[src/rtl/sp_ram_stream_reader_pkg.sv]
// Shared definitions for the single-port RAM stream reader: FSM state
// encodings, default geometry and the RAM read latency.
package sp_ram_stream_reader_pkg;

  typedef enum logic [1:0] {
    IDLE  = 2'd0,
    READ  = 2'd1,
    DRAIN = 2'd2
  } state_t;

  localparam int DEF_DATA_WIDTH = 8;
  localparam int DEF_ADDR_WIDTH = 4;

  // Issue-to-push distance: address register stage plus synchronous RAM stage.
  localparam int RD_LAT = 2;

endpackage

[src/rtl/sp_ram_rd_fifo.sv]
// Small synchronous show-ahead FIFO buffering RAM words (plus a last tag)
// between the read pipeline and the output stream.
module sp_ram_rd_fifo #(
  parameter int WIDTH = 9,
  parameter int DEPTH = 4
) (
  input  logic                       clk,
  input  logic                       rst,
  input  logic                       push,
  input  logic [WIDTH-1:0]           push_data,
  input  logic                       pop,
  output logic [WIDTH-1:0]           head,
  output logic [$clog2(DEPTH+1)-1:0] count
);

  localparam int CW = $clog2(DEPTH + 1);
  localparam int PW = (DEPTH > 1) ? $clog2(DEPTH) : 1;

  logic [WIDTH-1:0] mem [DEPTH];
  logic [PW-1:0]    wr_ptr;
  logic [PW-1:0]    rd_ptr;
  logic             do_push;
  logic             do_pop;

  // A push into a full FIFO is accepted only when the head leaves in the same cycle.
  assign do_pop  = pop && (count != '0);
  assign do_push = push && ((count != CW'(DEPTH)) || do_pop);
  assign head    = mem[rd_ptr];

  always_ff @(posedge clk or posedge rst) begin
    if (rst) begin
      for (int i = 0; i < DEPTH; i++) mem[i] <= '0;
      wr_ptr <= '0;
      rd_ptr <= '0;
      count  <= '0;
    end else begin
      if (do_push) begin
        mem[wr_ptr] <= push_data;
        wr_ptr      <= (wr_ptr == PW'(DEPTH - 1)) ? '0 : wr_ptr + 1'b1;
      end
      if (do_pop) begin
        rd_ptr <= (rd_ptr == PW'(DEPTH - 1)) ? '0 : rd_ptr + 1'b1;
      end
      case ({do_push, do_pop})
        2'b10:   count <= count + 1'b1;
        2'b01:   count <= count - 1'b1;
        default: count <= count;
      endcase
    end
  end

endmodule

[src/rtl/sp_ram_stream_reader.sv]
// Read sequencer: sweeps a wrap-around RAM address range on start and
// streams the words out over valid/ready with full backpressure.
module sp_ram_stream_reader
  import sp_ram_stream_reader_pkg::*;
#(
  parameter int DATA_WIDTH = DEF_DATA_WIDTH,
  parameter int ADDR_WIDTH = DEF_ADDR_WIDTH,
  parameter int FIFO_DEPTH = 4
) (
  input  logic                  clk,
  input  logic                  rst,
  input  logic                  start,
  input  logic [ADDR_WIDTH-1:0] base,
  input  logic [ADDR_WIDTH:0]   count,
  output logic                  busy,
  output logic                  done,
  output logic [ADDR_WIDTH-1:0] ram_adr,
  output logic                  ram_wre,
  input  logic [DATA_WIDTH-1:0] ram_q,
  output logic [DATA_WIDTH-1:0] out_data,
  output logic                  out_valid,
  input  logic                  out_ready,
  output logic                  out_last
);

  localparam int FCW = $clog2(FIFO_DEPTH + 1);
  localparam int SW  = $clog2(FIFO_DEPTH + RD_LAT + 1);

  state_t                state;
  logic [ADDR_WIDTH:0]   count_q;
  logic [ADDR_WIDTH:0]   issue_cnt;
  logic [ADDR_WIDTH-1:0] next_adr;
  logic [RD_LAT-1:0]     vld_pipe;
  logic [RD_LAT-1:0]     last_pipe;
  logic [SW-1:0]         inflight;
  logic [FCW-1:0]        fifo_count;
  logic [DATA_WIDTH:0]   fifo_head;
  logic                  credit_ok;
  logic                  issue;
  logic                  issue_last;
  logic                  pop;
  logic                  sweep_done;

  always_comb begin
    inflight = '0;
    for (int i = 0; i < RD_LAT; i++) inflight = inflight + SW'(vld_pipe[i]);
  end

  // Words already buffered plus words still in the RAM pipeline must leave
  // room for one more, so the FIFO can never be overrun.
  assign credit_ok  = (SW'(fifo_count) + inflight) < SW'(FIFO_DEPTH);
  assign issue      = (state == READ) && credit_ok;
  assign issue_last = (issue_cnt == count_q - 1'b1);
  assign pop        = out_valid && out_ready;
  assign sweep_done = (state == DRAIN) && pop && fifo_head[DATA_WIDTH]
                      && (inflight == '0) && (fifo_count == FCW'(1));

  assign ram_wre   = 1'b0;
  assign out_valid = (fifo_count != '0);
  assign out_data  = fifo_head[DATA_WIDTH-1:0];
  assign out_last  = out_valid && fifo_head[DATA_WIDTH];

  always_ff @(posedge clk or posedge rst) begin
    if (rst) begin
      state     <= IDLE;
      busy      <= 1'b0;
      done      <= 1'b0;
      ram_adr   <= '0;
      count_q   <= '0;
      issue_cnt <= '0;
      next_adr  <= '0;
    end else begin
      done <= 1'b0;
      unique case (state)
        IDLE: begin
          if (start) begin
            if (count != '0) begin
              count_q   <= count;
              next_adr  <= base;
              issue_cnt <= '0;
              busy      <= 1'b1;
              state     <= READ;
            end else begin
              done <= 1'b1;
            end
          end
        end
        READ: begin
          if (issue) begin
            ram_adr   <= next_adr;
            next_adr  <= next_adr + 1'b1;
            issue_cnt <= issue_cnt + 1'b1;
            if (issue_cnt + 1'b1 == count_q) state <= DRAIN;
          end
        end
        DRAIN: begin
          // Finish on the edge that accepts the tagged last word.
          if (sweep_done) begin
            done  <= 1'b1;
            busy  <= 1'b0;
            state <= IDLE;
          end
        end
        default: begin
          busy  <= 1'b0;
          state <= IDLE;
        end
      endcase
    end
  end

  always_ff @(posedge clk or posedge rst) begin
    if (rst) begin
      vld_pipe  <= '0;
      last_pipe <= '0;
    end else begin
      vld_pipe  <= {vld_pipe[RD_LAT-2:0], issue};
      last_pipe <= {last_pipe[RD_LAT-2:0], issue && issue_last};
    end
  end

  sp_ram_rd_fifo #(
    .WIDTH(DATA_WIDTH + 1),
    .DEPTH(FIFO_DEPTH)
  ) u_fifo (
    .clk      (clk),
    .rst      (rst),
    .push     (vld_pipe[RD_LAT-1]),
    .push_data({last_pipe[RD_LAT-1], ram_q}),
    .pop      (pop),
    .head     (fifo_head),
    .count    (fifo_count)
  );

endmodule

[config.mk]
export PLATFORM = asap7
export DESIGN_NAME = sp_ram_stream_reader
export DESIGN_NICKNAME = d
export VERILOG_FILES = /design/src/rtl/sp_ram_stream_reader_pkg.sv /design/src/rtl/sp_ram_rd_fifo.sv /design/src/rtl/sp_ram_stream_reader.sv
export SDC_FILE = /design/constraint.sdc
export NUM_CORES = 1
export LEC_CHECK = 0
export ABC_AREA = 1
export BUFFER_PORTS_ARGS = -buffer_cell BUFx2_ASAP7_75t_R
export CAP_MARGIN = 15
export CORE_ASPECT_RATIO = 1.2
export CORE_MARGIN = 1
export CORE_UTILIZATION = 45
export CORNER = TC
export CTS_CLUSTER_DIAMETER = 15
export DETAILED_ROUTE_END_ITERATION = 12
export GPL_ROUTABILITY_DRIVEN = 0
export PLACE_DENSITY_LB_ADDON = 0.15
export SLEW_MARGIN = 20
export SYNTH_ARGS = -nofsm -noshare
export SYNTH_HDL_FRONTEND = slang
export SYNTH_SLANG_ARGS = --single-unit
[constraint.sdc]
# times in ps, capacitances in fF
create_clock -name clk -period 595 [get_ports clk]
set_clock_uncertainty 10 [all_clocks]
set_input_delay 178.5 -clock clk [delete_from_list [all_inputs] [get_ports clk]]
set_output_delay 178.5 -clock clk [all_outputs]
set_load 1 [all_outputs]
# ---- Word level (Yosys, flattened, before mapping)
# Cells that the tools add are included.
dict set report classes {
  add_sub_neg 9
  order_cmp 4
  eq_ne 15
  muxes 31
  n_bitwise 3
  n_reduce_logical 23
}
# operator n
set op_table {}
lappend op_table {{$bwmux W36} 1}
lappend op_table {{$mux W9} 3}
lappend op_table {{$bmux W9 S2} 1}
lappend op_table {{$demux W9 S2} 1}
lappend op_table {{$mux W5} 3}
lappend op_table {{$mux W2} 7}
lappend op_table {{$mux W4} 3}
lappend op_table {{$logic_and A1 B1 Y1} 11}
lappend op_table {{$eq A5 B5 Y1} 2}
lappend op_table {{$pmux W5 S2} 1}
lappend op_table {{$eq A2 B2 Y1 const B} 4}
lappend op_table {{$ne A2 B2 Y1 const B} 4}
lappend op_table {{$pmux W4 S2} 1}
lappend op_table {{$reduce_and A4 Y1} 2}
lappend op_table {{$ge A3 B3 Y1 const B} 2}
lappend op_table {{$mux W1} 6}
lappend op_table {{$not A2 Y3} 2}
lappend op_table {{$pmux W2 S3} 1}
lappend op_table {{$pmux W3 S2} 1}
lappend op_table {{$add A5 B1 Y5 const B} 1}
lappend op_table {{$reduce_and A5 Y1} 1}
lappend op_table {{$reduce_bool A5 Y1} 1}
lappend op_table {{$sub A5 B1 Y5 const B} 1}
lappend op_table {{$add A2 B1 Y2 const B} 2}
lappend op_table {{other kinds (21)} 23}
dict set report totals {
  ff_bits 69
  input_bits 21
  out_inout_bits 17
  wordCells 101
}

# ---- Longest topological paths before layout
# Gate-level depths: netlist of run 1.
dict set report depth {
  word_depth 9
  ltp_mapped 10
  depth_no_buf 10
}

# ---- By module
# From an unflattened synthesis of run 1, not the netlist that was laid out.
dict set report unflattened {
  hier_cells 428
  area_unflattened_um2 58.932
}
# mod n_inst cells_per_inst area_per_inst_um2 seq_area_each_um2
set by_module_without_submodules {}
lappend by_module_without_submodules {sp_ram_rd_fifo 1 257 35.983 16.300}
lappend by_module_without_submodules {sp_ram_stream_reader 1 171 22.949 9.856}

# ---- Worst setup path before layout of run 1
# OpenSTA, ideal clock, no wires.
dict set report synth_timing {
  path_kind {input port to flip-flop}
  startpoint {input out_ready}
  endpoint {register u_fifo.mem[31] in the netlist's numbering}
  setup_ps 18.8
  t_arrival_ps 348.4
  required_ps 566.2
  slack_ps 217.9
  stages 8
  n_path_buf 1
  cell_sequence {INVx1 NAND2x1 OA21x2 AND2x4 NAND2x2 BUFx6f NAND2x1 OA21x2}
}
dict set report synth_via {
  elab_chain_cells 4
}
# item line_no
set synth_lines {}
lappend synth_lines {{from (decl)} sp_ram_stream_reader.sv:22} ;# input logic out_ready,
lappend synth_lines {{$logic_and A1 B1 Y1} sp_ram_stream_reader.sv:54} ;# assign pop = out_valid && out_ready;
lappend synth_lines {{$logic_and A1 B1 Y1} sp_ram_rd_fifo.sv:26} ;# assign do_pop = pop && (count != '0);
lappend synth_lines {{$logic_or A1 B1 Y1} sp_ram_rd_fifo.sv:27} ;# assign do_push = push && ((count != CW'(DEPTH)) || do_pop);
lappend synth_lines {{$logic_and A1 B1 Y1} sp_ram_rd_fifo.sv:27}
lappend synth_lines {{to (signal, indexed assignment)} sp_ram_rd_fifo.sv:38} ;# mem[wr_ptr] <= push_data;
lappend synth_lines {{to (decl)} sp_ram_rd_fifo.sv:19} ;# logic [WIDTH-1:0] mem [DEPTH];
# No other way between the ends.
# A chain may end at the register's enable or synchronous reset.

# ---- Final worst setup path of run 1
dict set report layout_timing {
  startpoint {register u_fifo.rd_ptr[1]}
  endpoint {output out_last}
}
dict set report layout_via {
  elab_chain_cells 5
}
# item line_no
set layout_lines {}
lappend layout_lines {{from (decl)} sp_ram_rd_fifo.sv:21} ;# logic [PW-1:0] rd_ptr;
lappend layout_lines {{from (signal assigned)} sp_ram_rd_fifo.sv:42} ;# rd_ptr <= (rd_ptr == PW'(DEPTH - 1)) ? '0 : rd_ptr + 1'b1;
lappend layout_lines {{$not A2 Y3 (implied by the code)} sp_ram_rd_fifo.sv:28} ;# assign head = mem[rd_ptr];
lappend layout_lines {{$bmux W9 S2} sp_ram_rd_fifo.sv:28}
lappend layout_lines {{$mux W9 (implied by the code) (2 in series)} sp_ram_rd_fifo.sv:28}
lappend layout_lines {{$logic_and A1 B1 Y1} sp_ram_stream_reader.sv:61} ;# assign out_last = out_valid && fifo_head[DATA_WIDTH];
lappend layout_lines {{to (decl)} sp_ram_stream_reader.sv:23} ;# output logic out_last
# No other way between the ends. The select of a mux whose other input is x is not followed.

==> run metrics, run 1 <==
Die H=14.0 um; CTS tree=done; nets=498; reg2reg path depth=8; Leak=0.0380 uW; Initial Util=0.457; Synth Instances=373; critical setup path kind=reg -> out; row count=44; Final period util=0.849; Via density=5.92; Final Cell Area=63.0 um^2; Primary FF master, synth=DFFASRHQNx1; Area Growth Syn to Fin=16.2%; share of layout cells above drive strength 1=0.234; diode count=0; endpoints failing setup=0; Num Clock Sinks=69; VDD IR max=3.56 mV; Max stage delay on crit path=100 ps; total chip power=822 uW; CP endpoint kind=output port; YS warnings=1; DP Worst Slack=157 ps; top-area cell type share of the netlist area=0.483; hold crit path type=reg -> reg; root buffer cell=BUFx4; setup bufs post-CTS=0; vias in the first global route=3393; DP Wirelength=620 um; first-pass GRT wire length=1530 um; antenna-violating nets left=0; pwr dens=13000 nW/um^2; Crit path depth=5; Netlist cell types=30; hold path depth=1; Cell Area, Synth=54.2 um^2; critical-path cell list=INVx1 -> OAI21x1 -> OAI22x1 -> NOR2x1 -> BUFx2; Worst EP arrival=317 ps; CTS H-tree depth=3; via count of the routed design=3377; Worst setup SP type=flip-flop; status=finished, final reports clean; post-synthesis register bit count=69; clock latency at the later pin of the worst-skew pair=62 ps; Slew Viols, Final=0; CTS max path bufs=2; Post-synth ARST share=1.00; area post-placement=61.2 um^2; Rel. slew slack=0.219; fmax=1.98 GHz; largest area contributor in the netlist=DFFASRHQNx1; top cells by area, synth=DFFASRHQNx1 (48%), AO21x1 (11%), NAND2x1 (8.4%); CTS buffer count=9; io pins=38; GRT Total Usage=0.0703; CP max stage cell=DFFASRHQNx1; RSZ-0062 raised after global routing=no; sequential cell area fraction in the yosys report=0.483; clock transition at the registers of the reported paths=23 ps; post-cts repair resize count=0; Critical path buffers and inverters=2; pin count of the biggest net entering global routing=70; WHS=35.1 ps; Mapped Avg Cell Area=0.145 um^2; Critical Path RT=407 ps; total iterations of the first detailed-routing run=3; setup_tns=0 ps; PortBufs=36; Max FO, Critical Path=11; minimum clock period=505 ps; CP top delay family=flip-flops; final setup margin=89.6 ps; Die Wd=12.0 um; Die ar.=168 um^2; WL/cell=1.59 um; remaining global-route overflow=0; DR DRC count=0; worst slew pin tran=250 ps; Max-Cap Viols=0; hold buffer count at CTS=0; Final Hold Fails=0; Core Footprint=119 um^2; final wirelength=905 um; Initial DRC Count=49
[worst register-to-register path, stage delays in order, from the launching register on]
cell and delay, ps:
DFFASRHQNx1 82, INVx1 28, NAND2x1 18, NAND2x1 18, NOR2x1 13, OAI21x1 63, NAND2x2 58, AO21x1 39
OAI21x1 10
[layout by cell type, fill, tap and decap left out, types with 2 or more instances in the layout]
| cell type | n |
|---|---|
| AND2x2 | 3 |
| AND3x1 | 4 |
| AO21x1 | 69 |
| AO21x2 | 5 |
| AOI21x1 | 4 |
| BUFx10 | 2 |
| BUFx2 | 38 |
| BUFx3 | 2 |
| BUFx4 | 9 |
| DFFASRHQNx1 | 69 |
| INVx1 | 32 |
| INVx2 | 2 |
| INVx3 | 2 |
| NAND2x1 | 52 |
| NAND2x2 | 5 |
| NOR2x1 | 51 |
| NOR2x2 | 4 |
| OA21x2 | 20 |
| OAI21x1 | 10 |
| OAI22x1 | 2 |
| OR2x2 | 2 |
| OR3x1 | 3 |
| TIEHIx1 | 69 |
| XNOR2x2 | 3 |
| XOR2x2 | 12 |
[cell type report]
class / instances / area (um^2)
fillers: 672 / 55.7
flip-flops and latches: 69 / 26.2
multi-input cells: 254 / 25.0
tie cells: 70 / 3.06
repair buffers: 38 / 2.80
well taps: 88 / 2.57
clock buffers: 14 / 1.65
inverters: 35 / 1.59
clock inverters: 2 / 0.160
[synthesized netlist by cell type (2+ instances only)]
cell type    instances
AND2x2               3
AND3x1               4
AO21x1              69
AO21x2               5
AOI21x1              4
BUFx2                5
BUFx3                3
BUFx6f               5
DFFASRHQNx1         69
INVx1               33
NAND2x1             52
NAND2x2              5
NOR2x1              51
NOR2x2               4
OA21x2              20
OAI21x1             10
OAI22x1              2
OR2x2                2
OR3x1                3
XNOR2x2              3
XOR2x2              12
[registers in the layout, summed over array words and instances, names as in the netlist]
| signal | flops |
|---|---|
| u_fifo.rd_ptr | 2 |
| last_pipe | 2 |
| vld_pipe | 2 |
| state | 2 |
| done | 1 |
| u_fifo.wr_ptr | 2 |
| busy | 1 |
| issue_cnt | 5 |
| next_adr | 4 |
| u_fifo.mem | 36 |
| count_q | 5 |
| ram_adr | 4 |
| u_fifo.count | 3 |
[kinds of logic (layout without fill, tap and decap cells)]
family,Yosys count,after routing,synth area share
buf+inv,48,89,0.0541
flops,69,69,0.483
xor+xnor,15,15,0.0444
other cells,2,70,0.00161
compound gates,113,113,0.202
simple gates,126,126,0.215
[power breakdown]
part	leakage (uW)	internal (uW)	switching, uW
logic	0.0237	213	214
registers	0.0121	230	64.4
clock network	0.00224	51.4	48.5
[layer usage]
layer | global-route usage | wire length, um | up-vias
M7 | 0 | 0 | -
M6 | 0 | 0 | 0
M5 | 0.0255 | 30 | 0
M4 | 0.0214 | 51 | 35
M3 | 0.155 | 480 | 111
M2 | 0.139 | 342 | 1895
M1 | - | - | 1336
[metrics by stage]
step | utilization | std cells
3_5_place_dp | 0.516 | 554
2_1_floorplan | - | 441
6_report | 0.531 | 570
3_3_place_gp | 0.516 | 554
5_1_grt | 0.531 | 570
4_1_cts | 0.531 | 570
[worst paths after layout]
check,from,endpoint,slack (ps)
worst max-delay path,u_fifo.rd_ptr[1]$_DFFE_PP0P_,out_last,90
worst min-delay path,last_pipe[0]$_DFF_PP0_,last_pipe[1]$_DFF_PP0_,35
worst max register to register,u_fifo.count[1]$_DFFE_PP0P_,issue_cnt[4]$_DFFE_PP0P_,234
worst min register to register,last_pipe[0]$_DFF_PP0_,last_pipe[1]$_DFF_PP0_,35
max in group asynchronous,rst,u_fifo.mem[27]$_DFFE_PP0P_,353
min in group asynchronous,rst,ram_adr[0]$_DFFE_PP0P_,150
No activity file was read; power rests on OpenSTA's default activity.
==> run 2, diff against run 1 <==
==> constraint.sdc (replaced) <==
# times in ps, capacitances in fF
create_clock -name clk -period 470 [get_ports clk]
set_clock_uncertainty 10 [all_clocks]
set_input_delay 141 -clock clk [delete_from_list [all_inputs] [get_ports clk]]
set_output_delay 141 -clock clk [all_outputs]
set_load 1 [all_outputs]
==> run 2 against run 1 <==
Against the previous run:
- sequential power up 25%
- sequential share of layout area decreased by 0.11 points
- first-iteration DRC count decreased by 43%
- sequential cell count unchanged
- register-to-register slack lost 120 ps
- critical path depth is the same
- routed wire length fell by 2.7%
- cell count increased by 0.18%
- setup slack lost 41 ps
- design area increased by 0.25%
==> run metrics, run 2 (synthesis results as in run 1) <==
Initial Util=0.457; CP top delay family=buffers and inverters; worst slew pin tran=134 ps; VDD IR max=4.39 mV; Via density=5.97; fmax=2.37 GHz; Rel. slew slack=0.582; Worst EP arrival=271 ps; Num Clock Sinks=69; WL/cell=1.54 um; GRT Total Usage=0.0682; Slew Viols, Final=0; CTS H-tree depth=3; share of layout cells above drive strength 1=0.236; antenna-violating nets left=0; Max stage delay on crit path=67 ps; post-cts repair resize count=0; critical-path cell list=INVx2 -> NOR2x1 -> OAI22x1 -> NOR2x1 -> BUFx2; CP max stage cell=DFFASRHQNx1; setup_tns=0 ps; first-pass GRT wire length=1490 um; clock transition at the registers of the reported paths=22 ps; Sequential Power Share=0.354; Die ar.=168 um^2; critical setup path kind=reg -> out; total chip power=1040 uW; PortBufs=36; pwr dens=16500 nW/um^2; remaining global-route overflow=0; Area Growth Syn to Fin=16.5%; Pint=623 uW; Die Wd=12.0 um; Max FO, Critical Path=20; Largest Register=u_fifo.mem; hold crit path type=reg -> reg; biggest regs=u_fifo.mem x36, count_q x5, issue_cnt x5; WHS=36.6 ps; Critical path buffers and inverters=2; setup bufs post-CTS=0; most frequent cells in the layout=AO21x1 (69), DFFASRHQNx1 (69), TIEHIx1 (69); Die H=14.0 um; total iterations of the first detailed-routing run=3; Final Hold Fails=0; clock latency at the later pin of the worst-skew pair=63 ps; DP Wirelength=609 um; Clock power frac=0.122; status=finished, final reports clean; nets=499; Largest register FFs=36; Leak=0.0382 uW; vias in the first global route=3359; diode count=0; fin cells=571; Comb pwr share=0.524; Critical Path RT=319 ps; pin count of the biggest net entering global routing=70; Sw Share=0.401; CTS tree=done; RSZ-0062 raised after global routing=no; minimum clock period=422 ps; root buffer cell=BUFx4; cell repeated most along the worst path=NOR2x1; Worst setup SP type=flip-flop; Initial DRC Count=28; CP endpoint kind=output port; CTS buffer count=9; final wirelength=881 um; via count of the routed design=3407; P_sw=418 uW; Final period util=0.897; DR DRC count=0; Core Footprint=119 um^2; CTS max path bufs=2; Max-Cap Viols=0; row count=44; Placed Cells=555; endpoints failing setup=0; hold buffer count at CTS=0; io pins=38
## run 2: cell count changes in the layout (fill, tap and decap cells not counted), sizes merged
| cell | before | now |
|---|---|---|
| BUF | 52 | 51 |
| INV | 37 | 39 |
## run 2: final cells by class
type                    count  area (um^2)
well taps                  88         2.57
fillers                   660         55.5
multi-input cells         254         25.0
tie cells                  70         3.06
repair buffers             39         2.95
clock buffers              12         1.47
clock inverters             4        0.350
flip-flops and latches     69         26.2
inverters                  35         1.59
## run 2: worst register-to-register path, stage delays in order (launching register included)
cell and delay (ps):
DFFASRHQNx1 82, INVx1 27, NAND2x1 18, NAND2x1 17, NOR2x1 13, OAI21x1 63
NAND2x2 56, AO21x1 39, OAI21x1 9
## run 2: path summary, 6_finish.rpt
path / from / end / slack, ps / cells after the start
worst max-delay path: u_fifo.rd_ptr[0]$_DFFE_PP0P_ / out_last / 48 / 5
worst min-delay path: last_pipe[0]$_DFF_PP0_ / last_pipe[1]$_DFF_PP0_ / 37 / 1
worst max register to register: u_fifo.count[1]$_DFFE_PP0P_ / issue_cnt[4]$_DFFE_PP0P_ / 118 / 8
worst min register to register: last_pipe[0]$_DFF_PP0_ / last_pipe[1]$_DFF_PP0_ / 37 / 1
max in group asynchronous: rst / u_fifo.count[1]$_DFFE_PP0P_ / 315 / 3
min in group asynchronous: rst / u_fifo.mem[24]$_DFFE_PP0P_ / 98 / 3
## run 2: power by group through the flow
stage / clock [uW] / sequential, uW / combinational (uW)
finish: 127 / 368 / 546
global route: 134 / 375 / 577
CTS: 129 / 369 / 551
detailed placement: 0 / 374 / 548
global placement: 0 / 373 / 544
floorplan: 0 / 365 / 495
## run 2: per-layer routing
metal  vias up  global-route usage  wire [um]
M3         116               0.148        460
M7           -                   0          0
M6           0                   0          0
M4          34              0.0217         56
M2        1919               0.135        333
M1        1338                   -          -
M5           0              0.0262         30
## run 2: metrics by stage
step                area [um^2]  setup slack (ps)   util
floorplan                  57.2               130      -
global placement           61.3              95.2  0.517
detailed placement         61.3              93.1  0.517
CTS                        63.2              45.3  0.532
global route               63.2              35.3  0.532
finish                     63.2              48.4  0.532
==> run 3, diff against run 2 <==
--- a/config.mk
+++ b/config.mk
@@ -5,12 +5,11 @@
 export SDC_FILE = /design/constraint.sdc
 export NUM_CORES = 1
 export LEC_CHECK = 0
-export ABC_AREA = 1
 export BUFFER_PORTS_ARGS = -buffer_cell BUFx2_ASAP7_75t_R
 export CAP_MARGIN = 15
 export CORE_ASPECT_RATIO = 1.2
 export CORE_MARGIN = 1
-export CORE_UTILIZATION = 45
+export CORE_UTILIZATION = 50
 export CORNER = TC
 export CTS_CLUSTER_DIAMETER = 15
 export DETAILED_ROUTE_END_ITERATION = 12
@@ -20,3 +19,4 @@
 export SYNTH_ARGS = -nofsm -noshare
 export SYNTH_HDL_FRONTEND = slang
 export SYNTH_SLANG_ARGS = --single-unit
+export TNS_END_PERCENT = 30
==> run 3 against run 2 <==
Against the previous run:
- first-iteration DRC count grew to 3.2 times the previous value
- critical path depth unchanged
- highest routed layer unchanged
- clock-buffer cell count is 3 higher
- register-to-register slack got worse by 3 ps
- non-clock buffer count up 4
- cell count rose by 0.70%
- core utilization increased by 6.0 points
- largest power group unchanged
- die area shrank 8.2%
- global-route usage rose by 0.94 points
- via count increased by 6.1%
- sequential cell count unchanged
==> run metrics, run 3 <==
top cells by area, synth=DFFASRHQNx1 (48%), NAND2x1 (9.3%), OA21x2 (9.0%); Num Clock Sinks=69; GRT Total Usage=0.0776; io pins=38; Synth Instances=384; Die Wd=11.5 um; hold crit path type=reg -> reg; clock transition at the registers of the reported paths=22 ps; Cell Area, Synth=54.4 um^2; row count=42; most frequent cells in the layout=DFFASRHQNx1 (69), TIEHIx1 (69), NAND2x1 (58); critical setup path kind=reg -> out; setup bufs post-CTS=0; commonest cells in the netlist=DFFASRHQNx1 (69), NAND2x1 (58), INVx1 (53); Netlist cell types=36; fmax=2.28 GHz; top layer reached by signal wires=M5; CTS max path bufs=2; Mapped Avg Cell Area=0.142 um^2; Worst EP arrival=288 ps; Die H=13.4 um; Critical Path RT=319 ps; nets=507; M3 wire len=509 um; Initial Util=0.508; top-area cell type share of the netlist area=0.481; CTS buffer count=9; CP endpoint kind=output port; total iterations of the first detailed-routing run=3; sequential cell area fraction in the yosys report=0.481; YS warnings=1; Final Hold Fails=0; Slew Viols, Final=0; DP Wirelength=673 um; Core Footprint=107 um^2; Die ar.=155 um^2; hold buffer count at CTS=0; status=finished, final reports clean; endpoints failing setup=0; WL/cell=1.65 um; Initial DRC Count=89; RSZ-0062 raised after global routing=no; pin count of the biggest net entering global routing=39; Primary FF master, synth=DFFASRHQNx1; DR DRC count=0; most common cell in the synthesized netlist=DFFASRHQNx1; post-synthesis register bit count=69; reg2reg path depth=5; post-cts repair resize count=0; Largest register FFs=36; Max FO, Critical Path=10; share of layout cells above drive strength 1=0.293; VDD IR max=5.19 mV; biggest regs=u_fifo.mem x36, count_q x5, issue_cnt x5; Area Growth Syn to Fin=16.5%; Routed M4 length=52 um; vias in the first global route=3448; Via density=6.29; Worst setup SP type=flip-flop; Leak=0.0394 uW; setup_tns=0 ps; Rel. slew slack=0.484; largest area contributor in the netlist=DFFASRHQNx1; pwr dens=17000 nW/um^2; Largest Register=u_fifo.mem; via count of the routed design=3616; minimum clock period=439 ps; post-route core utilization=0.592; remaining global-route overflow=0; total chip power=1070 uW; CTS H-tree depth=3; Max-Cap Viols=0; worst slew pin tran=165 ps; CTS tree=done; Final period util=0.934; first-pass GRT wire length=1560 um; clock latency at the later pin of the worst-skew pair=62 ps; antenna-violating nets left=0; FF-to-FF setup slack=115 ps; final wirelength=946 um; PortBufs=36; hold path depth=1; root buffer cell=BUFx4; DRT M2 WL=353 um; diode count=0; Post-synth ARST share=1.00
==> run 3: cells by family (layout without fill, tap and decap cells) <==
family	count (synthesis)	count (layout)	synth area share
and+or+nand+nor	112	112	0.191
buffers and inverters	74	113	0.0766
DFF	69	69	0.481
adders and majority gates	1	1	0.00241
xor gates and xnor gates	9	9	0.0268
AOI/OAI and AO/OA	117	117	0.221
other	2	70	0.00161
==> run 3: metal layers <==
metal	vias to the layer above	global-route usage
M7	-	0
M1	1403	-
M3	125	0.169
M4	33	0.0200
M6	0	0
M2	2055	0.159
M5	0	0.0292
==> run 3: cell type report <==
| type | count | area (um^2) |
|---|---|---|
| tie | 70 | 3.06 |
| clock buffer | 15 | 2.03 |
| clock inverter | 1 | 0.0875 |
| timing repair buffer | 43 | 3.24 |
| tap | 84 | 2.45 |
| inverter | 54 | 2.39 |
| sequential | 69 | 26.2 |
| fill | 609 | 43.8 |
| multi-input combinational | 239 | 24.0 |
==> run 3: final timing paths <==
| check | startpoint | endpoint |
|---|---|---|
| max | u_fifo.rd_ptr[1]$_DFFE_PP0P_ | out_last |
| min | last_pipe[0]$_DFF_PP0_ | last_pipe[1]$_DFF_PP0_ |
| max reg2reg | u_fifo.count[1]$_DFFE_PP0P_ | u_fifo.mem[4]$_DFFE_PP0P_ |
| min reg2reg | last_pipe[0]$_DFF_PP0_ | last_pipe[1]$_DFF_PP0_ |
| max in group asynchronous | rst | count_q[1]$_DFFE_PP0P_ |
| min in group asynchronous | rst | done$_DFF_PP0_ |
==> run 3: worst max-delay path, cell delays in order, from the launching register on <==
cell	delay, ps
DFFASRHQNx1	57
BUFx3	29
INVx1	36
OA211x2	56
OA21x2	25
BUFx2	19
==> run 3: power by group <==
group	switching, uW	total (uW)	internal (uW)
logic	251	548	297
clock network	60.6	142	81.2
registers	86.0	385	299
total	398	1070	677
==> run 3: through the flow <==
| stage | instance area [um^2] | setup WS (ps) | hold slack [ps] | cells |
|---|---|---|---|---|
| floorplan | 57.4 | 96.5 | 36.6 | 452 |
| global placement | 61.3 | 68.5 | 37.5 | 559 |
| detailed placement | 61.3 | 61.7 | 37.6 | 559 |
| CTS | 63.4 | 28.8 | 37.0 | 575 |
| global route | 63.4 | 19.2 | 39.2 | 575 |
| finish | 63.4 | 31.2 | 36.8 | 575 |
